[src/rtl/l2_refill_unit_pkg.sv]
// Shared definitions for the L2 line-refill engine.
// Line/beat widths, tag write value, access types and FSM state encodings.
package l2_refill_unit_pkg;

    localparam int L2_LINE_W = 512;
    localparam int L2_BEAT_W = 128;

    localparam logic [1:0] L2_TAG_VD_CLEAN = 2'b10;

    localparam logic READ  = 1'b0;
    localparam logic WRITE = 1'b1;

    typedef enum logic [2:0] {
        RF_IDLE  = 3'd0,
        RF_REQ   = 3'd1,
        RF_WAIT  = 3'd2,
        RF_WRITE = 3'd3,
        RF_DONE  = 3'd4,
        RF_HOLD  = 3'd5
    } rf_state_t;

endpackage

[src/rtl/l2_refill_unit_line_buf.sv]
// l2_line_buf: beat-indexed 4x128 write register with a flat 512-bit output.
// Ports: clk, rst (async active-low), we/idx/wdata beat write, line out.
module l2_line_buf
    import l2_refill_unit_pkg::*;
#(
    parameter int BEATS = 4
) (
    input  logic                       clk,
    input  logic                       rst,
    input  logic                       we,
    input  logic [1:0]                 idx,
    input  logic [L2_BEAT_W-1:0]       wdata,
    output logic [BEATS*L2_BEAT_W-1:0] line
);

    logic [BEATS-1:0][L2_BEAT_W-1:0] beat_q;

    always_ff @(posedge clk or negedge rst) begin
        if (!rst) begin
            beat_q <= '0;
        end else if (we) begin
            beat_q[idx] <= wdata;
        end
    end

    // Beat k lands in bits [128k+127:128k] of the flat line.
    assign line = beat_q;

endmodule

[src/rtl/l2_refill_unit.sv]
// l2_refill_unit: fetches a 512-bit L2 line as four 128-bit memory beats,
// writes it into the L2 arrays and pulses L2_complete.
// Ports: clk, rst (async active-low); L2_miss_stall/mem_addr/mem_rw request;
// mem_req/mem_beat_addr/mem_gnt/mem_rvalid/mem_rdata memory side;
// L2_wr_en/L2_data_wd/L2_tag_vd/L2_complete array side; refill_err sticky.
module l2_refill_unit
    import l2_refill_unit_pkg::*;
#(
    parameter int BEATS = 4
) (
    input  logic                 clk,
    input  logic                 rst,
    input  logic                 L2_miss_stall,
    input  logic [25:0]          mem_addr,
    input  logic                 mem_rw,
    output logic                 mem_req,
    output logic [27:0]          mem_beat_addr,
    input  logic                 mem_gnt,
    input  logic                 mem_rvalid,
    input  logic [L2_BEAT_W-1:0] mem_rdata,
    output logic                 L2_wr_en,
    output logic [L2_LINE_W-1:0] L2_data_wd,
    output logic [1:0]           L2_tag_vd,
    output logic                 L2_complete,
    output logic                 refill_err
);

    rf_state_t   state;
    rf_state_t   state_nxt;
    logic [25:0] line_addr;
    logic [1:0]  cnt;
    logic        err_q;
    logic        accept;
    logic        take;
    logic        last;

    assign accept = (state == RF_IDLE) && L2_miss_stall;

    // A beat is captured in WAIT, or in REQ when grant and data coincide.
    assign take = mem_rvalid &&
                  ((state == RF_WAIT) || ((state == RF_REQ) && mem_gnt));

    assign last = (cnt == 2'(BEATS - 1));

    always_ff @(posedge clk or negedge rst) begin
        if (!rst) begin
            state     <= RF_IDLE;
            line_addr <= '0;
            cnt       <= '0;
            err_q     <= 1'b0;
        end else begin
            state <= state_nxt;
            if (accept) begin
                line_addr <= mem_addr;
                cnt       <= '0;
                if (mem_rw != READ) begin
                    err_q <= 1'b1;
                end
            end else if (take) begin
                cnt <= cnt + 2'd1;
            end
        end
    end

    always_comb begin
        state_nxt = state;
        unique case (state)
            RF_IDLE: begin
                if (L2_miss_stall) begin
                    state_nxt = (mem_rw == READ) ? RF_REQ : RF_DONE;
                end
            end
            RF_REQ: begin
                if (mem_gnt) begin
                    if (mem_rvalid) begin
                        state_nxt = last ? RF_WRITE : RF_REQ;
                    end else begin
                        state_nxt = RF_WAIT;
                    end
                end
            end
            RF_WAIT: begin
                if (mem_rvalid) begin
                    state_nxt = last ? RF_WRITE : RF_REQ;
                end
            end
            RF_WRITE: state_nxt = RF_DONE;
            RF_DONE:  state_nxt = RF_HOLD;
            RF_HOLD: begin
                // Stall level is stale until the controller drops it.
                if (!L2_miss_stall) begin
                    state_nxt = RF_IDLE;
                end
            end
            default:  state_nxt = RF_IDLE;
        endcase
    end

    always_comb begin
        mem_req     = 1'b0;
        L2_wr_en    = 1'b0;
        L2_tag_vd   = 2'b00;
        L2_complete = 1'b0;
        if (state == RF_REQ) begin
            mem_req = 1'b1;
        end
        if (state == RF_WRITE) begin
            L2_wr_en  = 1'b1;
            L2_tag_vd = L2_TAG_VD_CLEAN;
        end
        if (state == RF_DONE) begin
            L2_complete = 1'b1;
        end
    end

    assign mem_beat_addr = {line_addr, cnt};
    assign refill_err    = err_q;

    l2_line_buf #(
        .BEATS (BEATS)
    ) u_line_buf (
        .clk   (clk),
        .rst   (rst),
        .we    (take),
        .idx   (cnt),
        .wdata (mem_rdata),
        .line  (L2_data_wd)
    );

endmodule

[config.mk]
export PLATFORM = ihp-sg13g2
export DESIGN_NAME = l2_refill_unit
export DESIGN_NICKNAME = d
export VERILOG_FILES = /design/src/rtl/l2_refill_unit_pkg.sv /design/src/rtl/l2_refill_unit_line_buf.sv /design/src/rtl/l2_refill_unit.sv
export SDC_FILE = /design/constraint.sdc
export NUM_CORES = 1
export LEC_CHECK = 0
export BUFFER_PORTS_ARGS = -buffer_cell sg13g2_buf_4
export CAP_MARGIN = 20
export CORE_AREA = 20 20 253 348
export CTS_CLUSTER_SIZE = 7
export DETAILED_ROUTE_END_ITERATION = 10
export DIE_AREA = 0 0 273 368
export GPL_TIMING_DRIVEN = 0
export PLACE_DENSITY_LB_ADDON = 0.2
export SLEW_MARGIN = 20
export SYNTH_ARGS = -nofsm -noshare
export SYNTH_HDL_FRONTEND = slang
export SYNTH_HIERARCHICAL = 1
export SYNTH_SLANG_ARGS = --single-unit
[constraint.sdc]
create_clock -name clk -period 1.5 [get_ports clk]
set_clock_uncertainty 0.05 [all_clocks]
set_input_delay 0.3 -clock clk [delete_from_list [all_inputs] [get_ports clk]]
set_output_delay 0.3 -clock clk [all_outputs]
set_load 0.02 [all_outputs]
; After elaboration in Yosys (flattened, before gate mapping)
; Index checks and enable logic that the tools add are counted.
[op_classes]
bitwise_logic = 0
multipliers = 0
magnitude_cmp = 2
add_sub_neg = 1
mux = 17
n_eq_ne = 10
n_reduce_logical = 9
shift = 0
n_div = 0
[ops]
columns = op, n
row1 = $bwmux W512, 1
row2 = $demux W128 S2, 1
row3 = $mux W128, 1
row4 = $pmux W3 S6, 1
row5 = $mux W3, 5
row6 = $mux W2, 5
row7 = $ne A2 B2 Y1 const B, 4
row8 = $eq A3 B2 Y1 const B, 2
row9 = $eq A3 B3 Y1 const B, 2
row10 = $logic_and A1 B1 Y1, 4
row11 = $reduce_and A4 Y1, 1
row12 = $eq A3 B1 Y1 const B, 1
row13 = $logic_not A3 Y1, 1
row14 = $lt A2 B3 Y1 const B, 1
row15 = $mux W1, 3
row16 = $add A2 B1 Y2 const B, 1
row17 = $eq A2 B2 Y1 const B, 1
row18 = $ge A2 B1 Y1 const B, 1
row19 = $reduce_and A2 Y1, 1
row20 = $reduce_bool A2 Y1, 1
row21 = $logic_or A1 B1 Y1, 1
[word_totals]
rom_bits = 0
latchBits = 0
regBits = 544
ramBits = 0
mem_count = 0
output_inout_bits = 546

; Depth between registers and ports, before layout
; Gate-level depths: netlist of run 1.
[logic_depth]
depth_word = 6
depth_mapped = 8

; Hierarchy
; The synthesis of run 1 kept the hierarchy.
[by_module_without_submodules]
columns = module, area_per_inst_um2, instances, cells_per_inst, seq_area_each_um2
row1 = l2_line_buf, 36353.3, 1, 1088, 25082.3
row2 = l2_refill_unit, 2596.3, 1, 100, 1567.6

; Least setup slack after synthesis of run 1
; Ideal clock, no wire load.
[synth_timing]
path_kind = input to register
startpoint = input mem_gnt
endpoint = register u_line_buf.beat_q, in the netlist u_line_buf/line[100]
setup_time_ns = 0.122
setup_slack_ns = 0.136
n_path_buf = 2
stages = 7
arrival_time_ns = 1.192
t_required_ns = 1.328
path_cell_list = nand3b_1 a21oi_2 inv_4 nor3_2 buf_16 buf_16 mux2_1
[synth_via]
elab_chain_cells = 3
[synth_lines]
columns = element, line
row1 = "start, declared", l2_refill_unit.sv:18  ; input logic mem_gnt,
row2 = $logic_and A1 B1 Y1, l2_refill_unit.sv:41  ; ((state == RF_WAIT) || ((state == RF_REQ) && mem_gnt));
row3 = $logic_or A1 B1 Y1, l2_refill_unit.sv:41
row4 = $logic_and A1 B1 Y1, l2_refill_unit.sv:40  ; assign take = mem_rvalid &&
row5 = named net take, l2_refill_unit.sv:34  ; logic take;
row6 = "end signal, assigned by index", l2_refill_unit_line_buf.sv:22  ; beat_q[idx] <= wdata;
row7 = "end, declared", l2_refill_unit_line_buf.sv:16  ; logic [BEATS-1:0][L2_BEAT_W-1:0] beat_q;
; The timed path passes the listed nets, and every way through them passes these cells.
; A chain may end at the register's enable or synchronous reset.

; Worst setup path in the final report of run 1
[layout_timing]
startpoint = register state[0]
endpoint = register u_line_buf.beat_q, in the netlist u_line_buf/line[160]
[layout_via]
elab_chain_cells = 4
[layout_lines]
columns = element, line
row1 = "start, declared", l2_refill_unit.sv:28  ; rf_state_t state;
row2 = "start signal, assigned", l2_refill_unit.sv:52  ; state <= state_nxt;
row3 = $eq A3 B1 Y1, l2_refill_unit.sv:41
row4 = $logic_and A1 B1 Y1, l2_refill_unit.sv:41
row5 = $logic_or A1 B1 Y1 *, l2_refill_unit.sv:41
row6 = $logic_and A1 B1 Y1 *, l2_refill_unit.sv:40
row7 = named net take, l2_refill_unit.sv:34
; The timed path passes the listed nets; every way through them passes the cells marked *.

==> impl_results.md, run 1 <==
- Setup-failing EPs final: 0
- Kind of critical path: register to register
- Worst slew pin tran: 0.263 ns
- Failing checks: max-fanout violations
- Clock Latency Late Sink: 0.32 ns
- Post-Route WL: 102 mm
- Max cap viols: 0
- Hold wc startpoint: mem_rvalid
- Avg Cell Area, Syn: 32.8 µm²
- Metal2 wire length: 49.4 mm
- TNS Setup: 0 ns
- Critical Path End Type: register
- Clock sink count: 544
- Routed wire per std cell: 46.4 µm
- #FFs+latches synth: 544
- WL Metal3: 51.6 mm
- Net Switching: 15.4 mW
- Startpoint Class: register
- Crit Path Max Fanout: 8
- PnR worst setup slack: 0.0330 ns
- Critical path startpoint: state[0]
- Final Total Pwr: 63.4 mW
- Final GP Congestion: 0.628
- First-pass GRT wire length: 140 mm
- Die height: 368 µm
- Metal3 Use GR: 23.1%
- Effective utilization at floorplan: 51.5%
- Slew HR: 89.5%
- RR Endpoint: u_line_buf/line[160]
- Busiest grt layer: Metal2
- CORE AREA: 75,700 µm²
- Top Ports: 706
- Int Pwr: 48.0 mW
- Final nets: 2,358
- Metal4 Usage GRT: 0.0419%
- Root buffer cell: buf_16
- Synth warnings: 4
- DIE WIDTH: 273 µm
- RSZ-0062 raised after global routing: yes
- Fillers: 2,447
- IO buf count: 704
- Global route overflow: 0
- Vias per inst: 6.10
- Vias in the first global route: 15,100
- Number of diodes: 0
- Sequential share of power: 48.5%
- Fin crit share: 97.8%
- Slew Viols, Final: 0
- Largest net degree at the start of global routing: 17
- Drt drc: 0
- Synthesized area: 38,900 µm²
- Clock slew at reported path FFs: 0.03 ns
- TritonRoute pass-1 iters: 4
- Initial DRC Count: 541
- Layout cell share with drive strength beyond 1: 45.0%
- Clock tree from TritonCTS: built
- Worst EP arrival: 1.61 ns
- CTS buffer count: 95
- Metal4 WL post-DR: 1.05 mm
- Clk pwr share: 21.9%
- Synthesized Nets: 1,348
- Full die area: 100,000 µm²
- Status: finished with violations
- Antenna Nets Post-Route: 0
- Flop-to-flop setup slack: 0.03 ns
- Dpl cells: 2,049
- H-tree depth: 4
- Fin crit period: 1.47 ns
- Synth cell types: 30
- GRT Total Usage: 12.8%
- Max-fanout violation count: 1
- F_max: 0.682 GHz
- Metal2 usage: 28.4%
- Pleak: 1870 nW
- Gate power share: 29.6%
- R2R depth: 10
- Max clock buf depth: 3
- Final cell count without fillers: 2,199
- FF-to-FF Start: state[0]
- # rows: 86
- Required @ worst endpoint: 1.65 ns
- # Taps: 0
- Sw Ratio: 24.3%
- Initial antenna violation count: 0
- Fin. Hold Viols: 0
- Setup slack at placement: -1.32 ns
- Crit path to: u_line_buf/line[160]
- Worst vdd ir: 11.1 mV
- DP HPWL: 79.2 mm
- Power Density: 1090 nW/µm²
- Vias post-DR: 13,400
- Syn-to-layout area delta: 48.9%
- Sequential-to-total area share from yosys stat: 68.4%
- Cells after Synth: 1,188
- Min-Delay Path Class: input pin to register
-- critical path: stages (launching register included) --
cell and delay, ns:
dfrbpq_2 0.20, nand3b_1 0.13, a21oi_2 0.17, inv_4 0.05, nor3_2 0.11, buf_2 0.12
buf_16 0.08, buf_16 0.10, buf_16 0.09, buf_16 0.07, mux2_1 0.16
-- logic make-up after synthesis --
group                  share of synthesized area (%)
XOR/XNOR                                      0.0373
flip-flops                                      68.4
AO/OA/AOI/OAI                                  0.335
other                                         0.0186
AND/OR/NAND/NOR                                0.540
buffers and inverters                           5.47
multiplexers                                    25.2
-- area by class of cell --
cell class | count | area [µm²] | share of cell area (%)
clock buffer | 97 | 4400 | 7.58
inverter | 5 | 39.9 | 0.0688
tie | 1 | 7.26 | 0.0125
clock inverter | 1 | 7.26 | 0.0125
sequential | 544 | 26700 | 45.9
multi-input combinational | 573 | 10200 | 17.5
buffer | 62 | 2260 | 3.90
timing repair buffer | 916 | 14500 | 24.9
-- how the worst min path moves through the flow --
stage | cells after the start | to
floorplan | 2 | state[1]
global placement | 1 | refill_err
detailed placement | 1 | refill_err
CTS | 2 | state[1]
global route | 2 | state[1]
finish | 2 | state[1]
-- power groups by stage --
stage,clock network [mW],registers [mW],logic (mW)
after floorplan,0,33.5,4.60
after global placement,0,30.8,17.6
after detailed placement,0,30.7,18.0
after CTS,13.8,30.7,18.7
after global routing,14.4,31.2,19.6
final,13.9,30.8,18.7
-- layout by cell type (no fill, tap or decap), drive strengths merged --
cell type,netlist,layout
a21o,2,2
a21oi,4,4
a221oi,1,1
a22oi,2,2
and2,2,2
buf,65,1075
dfrbpq,544,544
inv,5,6
mux2,539,539
nand2,3,3
nand2b,3,3
nand3,4,4
nand3b,1,1
nor2,2,2
nor2b,3,3
nor3,3,3
o21ai,3,3
tielo,1,1
xnor2,1,1
-- cell usage after synthesis, drive strengths merged --
library cell  count  area, µm²
buf              65       2090
inv               5       38.1
tielo             1       7.26
nand3b            1       12.7
o21ai             3       27.2
nor2              2       18.1
nand3             4       36.3
dfrbpq          544      26600
nor3              3       41.7
a21o              2       25.4
a22oi             2       21.7
xnor2             1       14.5
a21oi             4       41.7
and2              2       18.1
nand2             3       25.4
nor2b             3       30.8
a221oi            1       14.5
nand2b            3       27.2
mux2            539       9810
-- per-layer routing --
layer,up-vias,share of wire [%]
Metal2,6562,48
Metal4,3,1.0
Metal3,107,51
Metal1,6739,-
Metal5,-,0.016
-- state kept, by name, summed over array words and instances, names as in the netlist --
signal,count
line_addr,26
u_line_buf/line,512
refill_err,1
cnt,2
state,3
-- metrics by stage --
step | hold WS (ns) | utilization (%) | instance area, µm²
CTS | 0.0596 | 75.7 | 57300
floorplan | 0.269 | - | 38900
finish | 0.0951 | 76.7 | 58000
global route | 0.0655 | 76.7 | 58000
global placement | 0.230 | 65.0 | 49200
detailed placement | 0.245 | 66.5 | 50300
-- what timing repair did --
| action | in CTS | in global routing |
|---|---|---|
| setup endpoints to repair | 505 | 459 |
| hold buffers | 0 | 0 |
| resized for setup | 231 | 46 |
| pin swaps | 4 | 3 |
| setup buffers | 40 | 19 |
Note: power is estimated with default switching activity, not from simulation.
==> run 2: changes to the inputs <==
Settings changed: CORE_AREA 20 20 253 348 to 20 20 251 345, CTS_BUF_LIST from default to sg13g2_buf_2 sg13g2_buf_4 sg13g2_buf_8, DIE_AREA 0 0 273 368 to 0 0 271 365.
==> run 2 against run 1 <==
Net effect:
- the run still ends with max-fanout violations unresolved
- global-route usage fell by 0.21 points
- register-to-register slack is essentially flat
- combinational power hardly changed
- critical endpoint is now u_line_buf/line[130]
- cell count down 0.14%
- critical path depth did not move
==> impl_results.md, run 2 (synthesis results as in run 1) <==
- Status: finished with violations
- Failing checks: max-fanout violations
- Critical Path End Type: register
- Cell area after placement: 50,300 µm²
- Crit Path Max Fanout: 8
- Largest net degree at the start of global routing: 17
- Max-fanout violation count: 1
- Register area: 26,700 µm²
- Startpoint Class: register
- TNS Setup: 0 ns
- Top Ports: 706
- Worst vdd ir: 17.0 mV
- Vias post-DR: 13,400
- Fin. Hold Viols: 0
- Effective utilization at floorplan: 52.6%
- Critical path buffers and inverters: 6
- Commonest non-fill, non-tap cell in the layout: buf_4
- Crit path max-delay cell type: dfrbpq_2
- Initial DRC Count: 449
- Kind of critical path: register to register
- F_max: 0.685 GHz
- # hold bufs at CTS: 0
- Setup slack at placement: -1.21 ns
- Fillers: 2,698
- Final cell count without fillers: 2,196
- RSZ-0062 raised after global routing: yes
- Power Density: 1050 nW/µm²
- Layout cell share with drive strength beyond 1: 44.1%
- Pleak: 1830 nW
- Most frequent cells in the layout: 711 x buf_4, 541 x dfrbpq_1, 524 x mux2_1
- Fin crit period: 1.46 ns
- Clock tree from TritonCTS: built
- Dpl cells: 2,050
- Antenna Nets Post-Route: 0
- Routed wire per std cell: 44.9 µm
- Number of diodes: 0
- Initial antenna violation count: 0
- Drt drc: 0
- Clock sink count: 544
- Max clock buf depth: 3
- Final GP Congestion: 0.639
- Fin crit share: 97.3%
- DIE WIDTH: 271 µm
- Die height: 365 µm
- Worst hold margin: 0.0791 ns
- Worst EP arrival: 1.63 ns
- Min-Delay Path Class: input pin to register
- TritonRoute pass-1 iters: 4
- Area of the multi-input gates: 10,200 µm²
- H-tree depth: 4
- Setup-failing EPs final: 0
- Root buffer cell: buf_8
- Worst slew pin tran: 0.274 ns
- Clock slew at reported path FFs: 0.03 ns
- Full die area: 98,900 µm²
- Max reg flops: 512
- IO buf count: 704
- Worst path cell trace: nand3b_1, a21oi_2, inv_4, nor3_2, buf_2, buf_16, buf_16, buf_16, buf_16, mux2_1
- CORE AREA: 74,000 µm²
- Global route overflow: 0
- CTS buffer count: 95
- Post-Route WL: 98.7 mm
- Vias in the first global route: 14,900
- Vias per inst: 6.12
- Slowest Stage Delay on Critical Path: 0.22 ns
- # rows: 85
- Final nets: 2,354
- PnR worst setup slack: 0.0412 ns
- Clock Latency Late Sink: 0.35 ns
- Slew HR: 89.1%
- Slew Viols, Final: 0
- Required @ worst endpoint: 1.68 ns
- Design Area, Final: 54,700 µm²
- Max cap viols: 0
- Crit path max-delay family: buffers and inverters
- Syn-to-layout area delta: 40.5%
- GRT Total Usage: 12.6%
- # Taps: 0
- DP HPWL: 79.6 mm
- First-pass GRT wire length: 136 mm
- CP dominant cell by count: buf_16
## run 2: timing repair
action / 4_1_cts / 5_1_grt
resized for setup: 149 / 67
setup buffers: 30 / 22
pin swaps: 6 / 4
cloned: 0 / 0
endpoints found under the setup margin: 498 / 402
## run 2: per-layer routing
| metal | track usage (%) | routed length [µm] |
|---|---|---|
| Metal2 | 27.2 | 46800 |
| Metal4 | 0.0131 | 358 |
| Metal3 | 23.4 | 51500 |
| Metal5 | 0 | 32 |
## run 2: worst paths after layout
path	endpoint	slack [ns]	start	depth (start not counted)
setup / recovery	u_line_buf/line[130]	0.04	state[0]	10
hold / removal	state[1]	0.08	mem_rvalid	2
setup reg to reg	u_line_buf/line[130]	0.04	state[0]	10
hold reg to reg	refill_err	0.24	refill_err	1
max in group asynchronous	u_line_buf/line[267]	0.14	rst	6
min in group asynchronous	u_line_buf/line[431]	0.33	rst	2
## run 2: layout make-up
| cell class | instances | share of cell area, % |
|---|---|---|
| timing repair buffer | 911 | 24.5 |
| tie | 1 | 0.0133 |
| multi-input combinational | 573 | 18.6 |
| clock inverter | 2 | 0.0199 |
| inverter | 5 | 0.0696 |
| buffer | 63 | 3.98 |
| sequential | 544 | 48.7 |
| clock buffer | 97 | 4.18 |
## run 2: stage by stage
step	util (%)	total power, mW
6_report	73.9	57.4
5_1_grt	73.9	59.2
4_1_cts	72.5	57.3
3_5_place_dp	68.0	48.7
3_3_place_gp	66.4	48.3
2_1_floorplan	-	38.1
## run 2: worst register-to-register path, stage by stage, from the launching register on
cell and delay [ns]:
dfrbpq_2 0.22, nand3b_1 0.13, a21oi_2 0.16, inv_4 0.05
nor3_2 0.10, buf_2 0.12, buf_16 0.09, buf_16 0.10
buf_16 0.09, buf_16 0.07, mux2_1 0.16
## run 2: power by group
| group | internal, mW | total, mW | switching [mW] |
|---|---|---|---|
| combinational | 10.2 | 18.4 | 8.23 |
| sequential | 28.2 | 30.7 | 2.49 |
| clock | 4.75 | 8.38 | 3.63 |
==> run 3: changes to the inputs <==
==> constraint.sdc (replaced) <==
create_clock -name clk -period 1.5 [get_ports clk]
set_clock_uncertainty 0.05 [all_clocks]
set_input_delay 0.375 -clock clk [delete_from_list [all_inputs] [get_ports clk]]
set_output_delay 0.375 -clock clk [all_outputs]
set_load 0.02 [all_outputs]
==> run 3 against run 2 <==
Net effect:
- the run still ends with max-fanout violations unresolved
- die area stayed put
- combinational power hardly changed
- setup slack worse by 0.015 ns
- wire length is 0.14% higher
- register-to-register slack worse by 0.02 ns
- flip-flop and latch count stayed put
- sequential power hardly changed
- core utilization is 0.65 points higher
- clock power hardly changed
- clock-buffer cell count stayed put
- cell count stayed put
- critical endpoint unchanged
- highest routed layer is now Metal4
==> impl_results.md, run 3 (synthesis results as in run 1) <==
- Fin. Hold Viols: 0
- Power Density: 1040 nW/µm²
- CTS buffer count: 95
- Status: finished with violations
- Startpoint Class: register
- # rows: 85
- Pleak: 1820 nW
- Min-Delay Path Class: input pin to register
- Initial antenna violation count: 0
- Commonest non-fill, non-tap cell in the layout: buf_4
- Full die area: 98,900 µm²
- # Taps: 0
- Critical path startpoint: state[0]
- Vias post-DR: 13,400
- Max cap viols: 0
- Max reg flops: 512
- Kind of critical path: register to register
- Worst EP arrival: 1.65 ns
- Slowest Stage Delay on Critical Path: 0.21 ns
- CORE AREA: 74,000 µm²
- DIE WIDTH: 271 µm
- Clock Latency Late Sink: 0.35 ns
- Layout cell share with drive strength beyond 1: 44.4%
- H-tree depth: 4
- Slew Viols, Final: 0
- FF-to-FF Start: state[0]
- Metal2 wire length: 46.8 mm
- WL Metal3: 51.3 mm
- Worst slew pin tran: 0.275 ns
- Crit path to: u_line_buf/line[130]
- TritonRoute pass-1 iters: 4
- Root buffer cell: buf_8
- Routed wire per std cell: 45.0 µm
- Clock tree from TritonCTS: built
- Slew HR: 89.0%
- Fin crit share: 98.3%
- TNS Setup: 0 ns
- Final GP Congestion: 0.639
- RR Endpoint: u_line_buf/line[130]
- GRT Total Usage: 12.6%
- Design Area, Final: 55,200 µm²
- Setup-failing EPs final: 0
- R2R depth: 10
- Final cell count without fillers: 2,196
- Largest net degree at the start of global routing: 17
- Drt drc: 0
- Final nets: 2,354
- Post-Route WL: 98.8 mm
- Failing checks: max-fanout violations
- Critical Path End Type: register
- Effective utilization at floorplan: 52.6%
- IO buf count: 704
- Initial DRC Count: 484
- Flop-to-flop setup slack: 0.03 ns
- Setup slack at placement: -1.26 ns
- Worst path cell trace: nand3b_1, a21oi_2, inv_4, nor3_2, buf_2, buf_16, buf_16, buf_16, buf_16, mux2_1
- Vias in the first global route: 14,900
- Clock sink count: 544
- Crit Path Max Fanout: 8
- F_max: 0.678 GHz
- Fin crit period: 1.47 ns
- Syn-to-layout area delta: 41.8%
- Number of diodes: 0
- Top Ports: 706
- Vias per inst: 6.11
- DP HPWL: 79.6 mm
- Final Total Pwr: 57.5 mW
- Antenna Nets Post-Route: 0
- Max-fanout violation count: 1
- Required @ worst endpoint: 1.68 ns
- RSZ-0062 raised after global routing: yes
- Max clock buf depth: 3
- Cell area after placement: 50,300 µm²
- Clock slew at reported path FFs: 0.03 ns
- Dpl cells: 2,050
- Worst vdd ir: 18.3 mV
- Global route overflow: 0
- PnR worst setup slack: 0.0257 ns
- Most frequent cells in the layout: 708 x buf_4, 541 x dfrbpq_1, 524 x mux2_1
- Metal4 WL post-DR: 752 µm
- CP dominant cell by count: buf_16
- Crit path max-delay cell type: dfrbpq_2
- Die height: 365 µm
- First-pass GRT wire length: 136 mm
==> run 3: cell count changes in the layout (fill, tap and decap cells not counted) <==
| cell | previous run | this run |
|---|---|---|
| and2_1 | 2 | 1 |
| and2_2 | 0 | 1 |
| buf_1 | 129 | 123 |
| buf_16 | 62 | 77 |
| buf_2 | 13 | 11 |
| buf_4 | 711 | 708 |
| buf_8 | 156 | 152 |
==> run 3: report_power, final <==
group / total (mW) / internal (mW) / switching (mW)
registers: 30.7 / 28.2 / 2.49
clock network: 8.38 / 4.75 / 3.63
logic: 18.5 / 10.2 / 8.23
==> run 3: final cells by class <==
class / count / area, µm²
Buffer: 62 / 2180
Tie cell: 1 / 7.26
Inverter: 5 / 38.1
Clock inverter: 2 / 10.9
Sequential cell: 544 / 26700
Fill cell: 2634 / 18800
Multi-Input combinational cell: 573 / 10200
Clock buffer: 97 / 2290
Timing Repair Buffer: 912 / 13900
==> run 3: how the worst min path moves through the flow <==
stage	from	to	slack [ns]	cells after the start
floorplan	state[2]	state[1]	0.27	2
global placement	refill_err	refill_err	0.23	1
detailed placement	refill_err	refill_err	0.23	1
CTS	mem_rvalid	state[1]	0.12	2
global route	mem_rvalid	state[1]	0.10	2
finish	mem_rw	refill_err	0.15	3
==> run 3: metrics by stage <==
step	hold WS (ns)	utilization, %
finish	0.154	74.6
global route	0.101	74.6
CTS	0.117	72.5
detailed placement	0.233	68.0
global placement	0.231	66.4
floorplan	0.269	-
==> run 3: worst max-delay path, delay by kind of cell, from the launching register on <==
kind,cells,cell delay [ns]
AO/OA/AOI/OAI,1,0.17
AND/OR/NAND/NOR,2,0.24
flip-flops,1,0.21
multiplexers,1,0.16
buffers and inverters,6,0.50
==> run 3: timing repair <==
| action | CTS | global route |
|---|---|---|
| gates resized for setup | 150 | 96 |
| pin swaps | 5 | 4 |
| setup buffers | 29 | 23 |
| hold buffers | 0 | 0 |
| setup endpoints to repair | 500 | 404 |
==> run 3: routing by layer <==
metal	GRT usage [%]	share of wire (%)
Metal5	0	0
Metal2	27.2	47
Metal4	0.0131	0.76
Metal3	23.4	52
